File: src/rtl/mem_arb_pkg.sv
// ============================================================================
// Module   : mem_arb_pkg
// Brief    : Shared owner enum and response-tag type for the memory-port arbiter.
// Revision : 1.0 - initial release
// ============================================================================
`default_nettype none

package mem_arb_pkg;

  typedef enum logic {
    OWN_I = 1'b0,
    OWN_D = 1'b1
  } owner_e;

  typedef struct packed {
    logic   valid;
    owner_e owner;
  } tag_t;

  localparam tag_t TAG_NONE = '{valid: 1'b0, owner: OWN_I};

endpackage

`default_nettype wire

File: src/rtl/arb_tag_pipe.sv
// ============================================================================
// Module   : arb_tag_pipe
// Brief    : Latency-matched tag shift register; decodes the last stage into
//            per-requester read-valid strobes.
// Revision : 1.0 - initial release
// ============================================================================
`default_nettype none

module arb_tag_pipe
  import mem_arb_pkg::*;
#(
  parameter int MEM_LAT = 1
) (
  input  logic clk,
  input  logic rst,
  input  tag_t tag_in,
  output logic i_rvalid,
  output logic d_rvalid
);

  tag_t [MEM_LAT-1:0] stage_q;
  tag_t [MEM_LAT-1:0] stage_d;
  tag_t               last_tag;

  always_comb begin
    stage_d    = stage_q;
    stage_d[0] = tag_in;
    for (int k = 1; k < MEM_LAT; k++) begin
      stage_d[k] = stage_q[k-1];
    end
  end

  // Clearing every stage on reset drops responses to commands issued earlier.
  always_ff @(posedge clk) begin
    if (rst) begin
      for (int k = 0; k < MEM_LAT; k++) begin
        stage_q[k] <= TAG_NONE;
      end
    end else begin
      stage_q <= stage_d;
    end
  end

  always_comb begin
    last_tag = stage_q[MEM_LAT-1];
    i_rvalid = !rst && last_tag.valid && (last_tag.owner == OWN_I);
    d_rvalid = !rst && last_tag.valid && (last_tag.owner == OWN_D);
  end

endmodule

`default_nettype wire

File: src/rtl/mem_port_arbiter.sv
// ============================================================================
// Module   : mem_port_arbiter
// Brief    : Single-port memory arbiter between fetch (I) and load/store (D),
//            D-priority with a starvation streak that forces an I grant.
// Revision : 1.0 - initial release
// ============================================================================
`default_nettype none

module mem_port_arbiter
  import mem_arb_pkg::*;
#(
  parameter int ADDR_W       = 32,
  parameter int DATA_W       = 32,
  parameter int MEM_LAT      = 1,
  parameter int D_STREAK_MAX = 4
) (
  input  logic                clk,
  input  logic                rst,
  input  logic                i_req,
  input  logic [ADDR_W-1:0]   i_addr,
  output logic                i_gnt,
  output logic                i_rvalid,
  output logic [DATA_W-1:0]   i_rdata,
  input  logic                d_req,
  input  logic                d_we,
  input  logic [DATA_W/8-1:0] d_be,
  input  logic [ADDR_W-1:0]   d_addr,
  input  logic [DATA_W-1:0]   d_wdata,
  output logic                d_gnt,
  output logic                d_rvalid,
  output logic [DATA_W-1:0]   d_rdata,
  output logic                mem_en,
  output logic                mem_we,
  output logic [DATA_W/8-1:0] mem_be,
  output logic [ADDR_W-1:0]   mem_addr,
  output logic [DATA_W-1:0]   mem_wdata,
  input  logic [DATA_W-1:0]   mem_rdata
);

  localparam int                  STREAK_W   = $clog2(D_STREAK_MAX + 1);
  localparam logic [STREAK_W-1:0] STREAK_CAP = STREAK_W'(D_STREAK_MAX);

  logic [STREAK_W-1:0] streak_q;
  logic [STREAK_W-1:0] streak_d;
  logic                grant_i;
  logic                grant_d;
  tag_t                tag_issue;

  // D wins ties until it has been granted D_STREAK_MAX times over a waiting I.
  always_comb begin
    grant_i = 1'b0;
    grant_d = 1'b0;
    if (!rst) begin
      if (d_req && !(i_req && (streak_q == STREAK_CAP))) begin
        grant_d = 1'b1;
      end else if (i_req) begin
        grant_i = 1'b1;
      end
    end
  end

  always_comb begin
    streak_d = streak_q;
    if (!i_req || grant_i) begin
      streak_d = '0;
    end else if (grant_d && (streak_q != STREAK_CAP)) begin
      streak_d = streak_q + STREAK_W'(1);
    end
  end

  always_ff @(posedge clk) begin
    if (rst) begin
      streak_q <= '0;
    end else begin
      streak_q <= streak_d;
    end
  end

  always_comb begin
    mem_en    = grant_i | grant_d;
    mem_we    = grant_d & d_we;
    mem_be    = grant_d ? d_be : '1;
    mem_addr  = grant_d ? d_addr : i_addr;
    mem_wdata = d_wdata;
  end

  always_comb begin
    tag_issue.valid = grant_i | (grant_d & ~d_we);
    tag_issue.owner = grant_d ? OWN_D : OWN_I;
  end

  assign i_gnt   = grant_i;
  assign d_gnt   = grant_d;
  assign i_rdata = mem_rdata;
  assign d_rdata = mem_rdata;

  arb_tag_pipe #(
    .MEM_LAT (MEM_LAT)
  ) u_tag_pipe (
    .clk      (clk),
    .rst      (rst),
    .tag_in   (tag_issue),
    .i_rvalid (i_rvalid),
    .d_rvalid (d_rvalid)
  );

endmodule

`default_nettype wire
File: config.mk
export PLATFORM = asap7
export DESIGN_NAME = mem_port_arbiter
export DESIGN_NICKNAME = d
export VERILOG_FILES = /design/src/rtl/mem_arb_pkg.sv /design/src/rtl/arb_tag_pipe.sv /design/src/rtl/mem_port_arbiter.sv
export SDC_FILE = /design/constraint.sdc
export NUM_CORES = 1
export LEC_CHECK = 0
export BUFFER_PORTS_ARGS = -buffer_cell BUFx4_ASAP7_75t_R
export CAP_MARGIN = 10
export CORE_ASPECT_RATIO = 1.1
export CORE_MARGIN = 0.75
export CORE_UTILIZATION = 31
export CORNER = TC
export DETAILED_ROUTE_END_ITERATION = 12
export GPL_TIMING_DRIVEN = 1
export HOLD_SLACK_MARGIN = 3.0
export PLACE_DENSITY = 0.89
export SLEW_MARGIN = 20
export SYNTH_ARGS = -nofsm -noshare
export SYNTH_HDL_FRONTEND = slang
export SYNTH_SLANG_ARGS = --single-unit
File: constraint.sdc
# times in ps, capacitances in fF
create_clock -name clk -period 850 [get_ports clk]
set_clock_uncertainty 5 [all_clocks]
set_input_delay 255 -clock clk [delete_from_list [all_inputs] [get_ports clk]]
set_output_delay 255 -clock clk [all_outputs]
set_load 5 [all_outputs]
==> report_table.html <==
<table>
<tr><th>Metric</th><th>Value</th></tr>
<tr><th colspan="2">Outcome</th></tr>
<tr><td>Status</td><td>finished, final reports clean</td></tr>
<tr><th colspan="2">Die</th></tr>
<tr><td>DIE WIDTH</td><td>about 9 µm</td></tr>
<tr><td>I/O Pins</td><td>275</td></tr>
<tr><td>Full die area</td><td>roughly 86 µm²</td></tr>
<tr><td>Die H</td><td>~9.6 µm</td></tr>
<tr><td>Starting density of the core</td><td>0.324</td></tr>
<tr><td>Placement row count</td><td>29</td></tr>
<tr><td>Core ar.</td><td>around 58 µm²</td></tr>
<tr><th colspan="2">Timing</th></tr>
<tr><td>Number of pins exceeding their max-slew limit in the final report</td><td>0</td></tr>
<tr><td>Final worst-path setup slack</td><td>about 45 ps</td></tr>
<tr><td>Timing-limited maximum frequency</td><td>roughly 1200 MHz</td></tr>
<tr><td>Headroom to the max-slew limit</td><td>0.488</td></tr>
<tr><td>Setup-failing EPs final</td><td>0</td></tr>
<tr><td>Final Hold Slack</td><td>70.8 ps</td></tr>
<tr><td>RSZ-0062 raised after global routing</td><td>no</td></tr>
<tr><td>Final count of hold timing violations</td><td>0</td></tr>
<tr><td>Clock period minus worst slack</td><td>805 ps</td></tr>
<tr><td>Ratio of final minimum period to clock period</td><td>0.947</td></tr>
<tr><td>Final sum of negative setup slack</td><td>0 ps</td></tr>
<tr><td>Worst-margin pin slew</td><td>~160 ps</td></tr>
<tr><th colspan="2">Clocking</th></tr>
<tr><td>Later-pin clock latency in the skew report</td><td>~35 ps</td></tr>
<tr><td>Root buffer cell</td><td>BUFx2</td></tr>
<tr><td>CTS HTree Levels</td><td>1</td></tr>
<tr><td>Clock tree from TritonCTS</td><td>built</td></tr>
<tr><td>Post_cts resized</td><td>0</td></tr>
<tr><td>Post-CTS setup buffer count</td><td>0</td></tr>
<tr><td>Clock Path Buffers</td><td>2</td></tr>
<tr><td>Post-CTS clock slew at the launch and capture registers of the worst setup and hold paths</td><td>~12 ps</td></tr>
<tr><td>Num Clock Sinks</td><td>5</td></tr>
<tr><td>Hold_buf cts</td><td>0</td></tr>
<tr><td>Number of buffers created by CTS</td><td>3</td></tr>
<tr><th colspan="2">Worst setup path</th></tr>
<tr><td>Required time of the critical path</td><td>approximately 590 ps</td></tr>
<tr><td>Critical-path maximum fanout</td><td>34</td></tr>
<tr><td>Kind of critical path</td><td>in2out</td></tr>
<tr><td>Crit Reg-Reg Startpoint</td><td>streak_q[2]</td></tr>
<tr><td>Critical Path End</td><td>mem_addr[16]</td></tr>
<tr><td>Kind of start point of the critical path</td><td>primary input</td></tr>
<tr><td>Data arrival at the endpoint of the critical path</td><td>~550 ps</td></tr>
<tr><td>Worst R2R Path Depth</td><td>5</td></tr>
<tr><td>Setup slack of the most critical reg-to-reg path</td><td>slightly below 600 ps</td></tr>
<tr><td>Crit path capture type</td><td>output port</td></tr>
<tr><td>R2R Path End</td><td>u_tag_pipe.last_tag[1]</td></tr>
<tr><td>Critical path origin</td><td>rst</td></tr>
<tr><th colspan="2">Place</th></tr>
<tr><td>Port Buffer Count</td><td>between 100 and 150</td></tr>
<tr><td>Placed cell count</td><td>273</td></tr>
<tr><td>Placed wire-length estimate after detailed placement</td><td>around 430 µm</td></tr>
<tr><td>Final Wtd Congestion</td><td>about 0.53</td></tr>
<tr><td>Pre-CTS worst setup slack</td><td>around 47 ps</td></tr>
<tr><td>Area after detailed placement</td><td>23.9 µm²</td></tr>
<tr><th colspan="2">Layout</th></tr>
<tr><td>Share of final-layout standard cells stronger than drive strength 1</td><td>0.795</td></tr>
<tr><td>Post-layout instance count excluding filler cells</td><td>between 200 and 300</td></tr>
<tr><td>Filler cells</td><td>~280</td></tr>
<tr><td>Final design instance area without fill</td><td>24.2 µm²</td></tr>
<tr><td>Footprint of the multi-input gates</td><td>roughly 8.6 µm²</td></tr>
<tr><td>Antenna diode count</td><td>0</td></tr>
<tr><td>Synthesis-to-finish area growth</td><td>29.9%</td></tr>
<tr><td>FF/Latch Area</td><td>about 1.5 µm²</td></tr>
<tr><td>Total Nets Final</td><td>between 300 and 400</td></tr>
<tr><th colspan="2">Global route</th></tr>
<tr><td>Global route total overflow</td><td>0</td></tr>
<tr><td>Wire length of the first global-routing pass</td><td>between 700 and 800 µm</td></tr>
<tr><td>Maximum number of pins on one net before global-route repair</td><td>35</td></tr>
<tr><td>Number of global-route vias before repair</td><td>about 1800</td></tr>
<tr><td>Total global routing track utilization</td><td>0.0698</td></tr>
<tr><th colspan="2">Routing</th></tr>
<tr><td>Number of remaining DRC errors</td><td>0</td></tr>
<tr><td>Detail-routed via count per cell</td><td>6.01</td></tr>
<tr><td>First DRT Iteration DRCs</td><td>24</td></tr>
<tr><td>Routed len/inst</td><td>roughly 1.9 µm</td></tr>
<tr><td>Number of nets with antenna violations after detailed routing</td><td>0</td></tr>
<tr><td>Total routed wirelength</td><td>513 µm</td></tr>
<tr><td>Number of optimization iterations in the first detailed-route pass</td><td>2</td></tr>
<tr><td>Via total after detailed routing</td><td>1666</td></tr>
<tr><th colspan="2">Synthesis</th></tr>
<tr><td>Average instance area after synthesis</td><td>between 0.09 and 0.1 µm²</td></tr>
<tr><td>Most frequently used flop master after synthesis</td><td>DFFHQNx1</td></tr>
<tr><td>Cell area after synthesis</td><td>18.6 µm²</td></tr>
<tr><td>Most used standard cells in the synthesized netlist</td><td>BUFx2 (98), OA21x2 (35), AO21x1 (22)</td></tr>
<tr><td>Area fraction of the dominant cell type after synthesis</td><td>0.384</td></tr>
<tr><td>Sequential share of the synthesized area</td><td>0.0784</td></tr>
<tr><td>Most instantiated library cell after synthesis</td><td>BUFx2</td></tr>
<tr><td>Largest cells by area after synthesis</td><td>BUFx2 (38%), OA21x2 (19%), AO21x1 (10%)</td></tr>
<tr><td>Proportion of synthesized flip-flops having asynchronous set or reset</td><td>0</td></tr>
<tr><td>Warnings, synthesis</td><td>1</td></tr>
<tr><td>Post-synthesis cell count</td><td>206</td></tr>
<tr><td>Cell accounting for the most synthesized area</td><td>BUFx2</td></tr>
<tr><td>Netlist cell types</td><td>20</td></tr>
<tr><td>Number of synthesized register bits</td><td>5</td></tr>
<tr><td>Syn_nets</td><td>~340</td></tr>
<tr><th colspan="2">Flow run</th></tr>
<tr><td>Reported max-cap violation count</td><td>0</td></tr>
<tr><th colspan="2">Min path</th></tr>
<tr><td>Worst hold path type</td><td>reg2reg</td></tr>
<tr><th colspan="2">Pwr</th></tr>
<tr><td>Pwr per Cell Area</td><td>~2000 nW/µm²</td></tr>
<tr><td>Maximum resistive drop on vdd</td><td>between 0.3 and 0.4 mV</td></tr>
<tr><td>Total leakage power</td><td>about 24 nW</td></tr>
</table>
## sequential cells by signal, indices dropped and copies added (netlist names)
signal               count
u_tag_pipe.last_tag      2
streak_q                 3
## cell type report
cell class              instances  area share
well taps                      58      0.0700
inverters                       6      0.0121
multi-input cells              88       0.357
flip-flops and latches          5      0.0603
repair buffers                116       0.489
clock buffers                   4      0.0121
## critical path, stage by stage
cell	delay, ps
BUFx4	21
INVx2	10
NAND2x1	74
NOR2x2	96
AO21x2	47
BUFx4	31
## stage by stage
stage / power, mW / utilization
final: 0.0493 / 0.420
after global routing: 0.0508 / 0.420
after CTS: 0.0496 / 0.420
after detailed placement: 0.0422 / 0.415
after global placement: 0.0419 / 0.415
after floorplan: 0.0456 / -
## where the power goes
group | internal [mW] | switching (mW) | total, mW
registers | 0.00725 | 0.000220 | 0.00747
logic | 0.0203 | 0.0141 | 0.0344
clock network | 0.00470 | 0.00276 | 0.00746
total | 0.0322 | 0.0171 | 0.0493
## worst min path at each step
stage / start / endpoint / slack, ps / cells after the start
global route: streak_q[0] / streak_q[0] / 73 / 1
global placement: streak_q[0] / streak_q[0] / 70 / 1
floorplan: streak_q[0] / streak_q[0] / 67 / 1
finish: streak_q[0] / streak_q[0] / 71 / 1
CTS: streak_q[0] / streak_q[0] / 70 / 1
detailed placement: streak_q[0] / streak_q[0] / 70 / 1
## layer usage
metal / GRT usage / wire length, µm
M4: 0.0351 / 79
M3: 0.122 / 187
M6: 0.0262 / 17
M5: 0.0674 / 90
M7: 0 / 0
M2: 0.110 / 139
## cell families after synthesis
group,count (synthesis),share of synthesized area
XOR/XNOR,2,0.0172
AND/OR/NAND/NOR,18,0.0901
AO/OA/AOI/OAI,68,0.357
buffers and inverters,113,0.458
flip-flops,5,0.0784
## layout by cell type (no fill, tap or decap)
master / Yosys / final
BUFx4: 0 / 114
OA21x2: 35 / 35
AO21x1: 22 / 22
AO21x2: 10 / 10
OR3x1: 6 / 6
DFFHQNx1: 5 / 5
INVx1: 4 / 4
BUFx2: 98 / 4
AND2x2: 3 / 3
AND3x1: 3 / 3
INVx2: 2 / 2
NAND2x1: 2 / 2
XOR2x2: 2 / 2
BUFx3: 6 / 2
AND4x2: 1 / 1
NOR2x2: 1 / 1
AND4x1: 1 / 1
OAI21x1: 1 / 1
NOR2x1: 1 / 1
No activity file was read; power rests on OpenSTA's default activity.
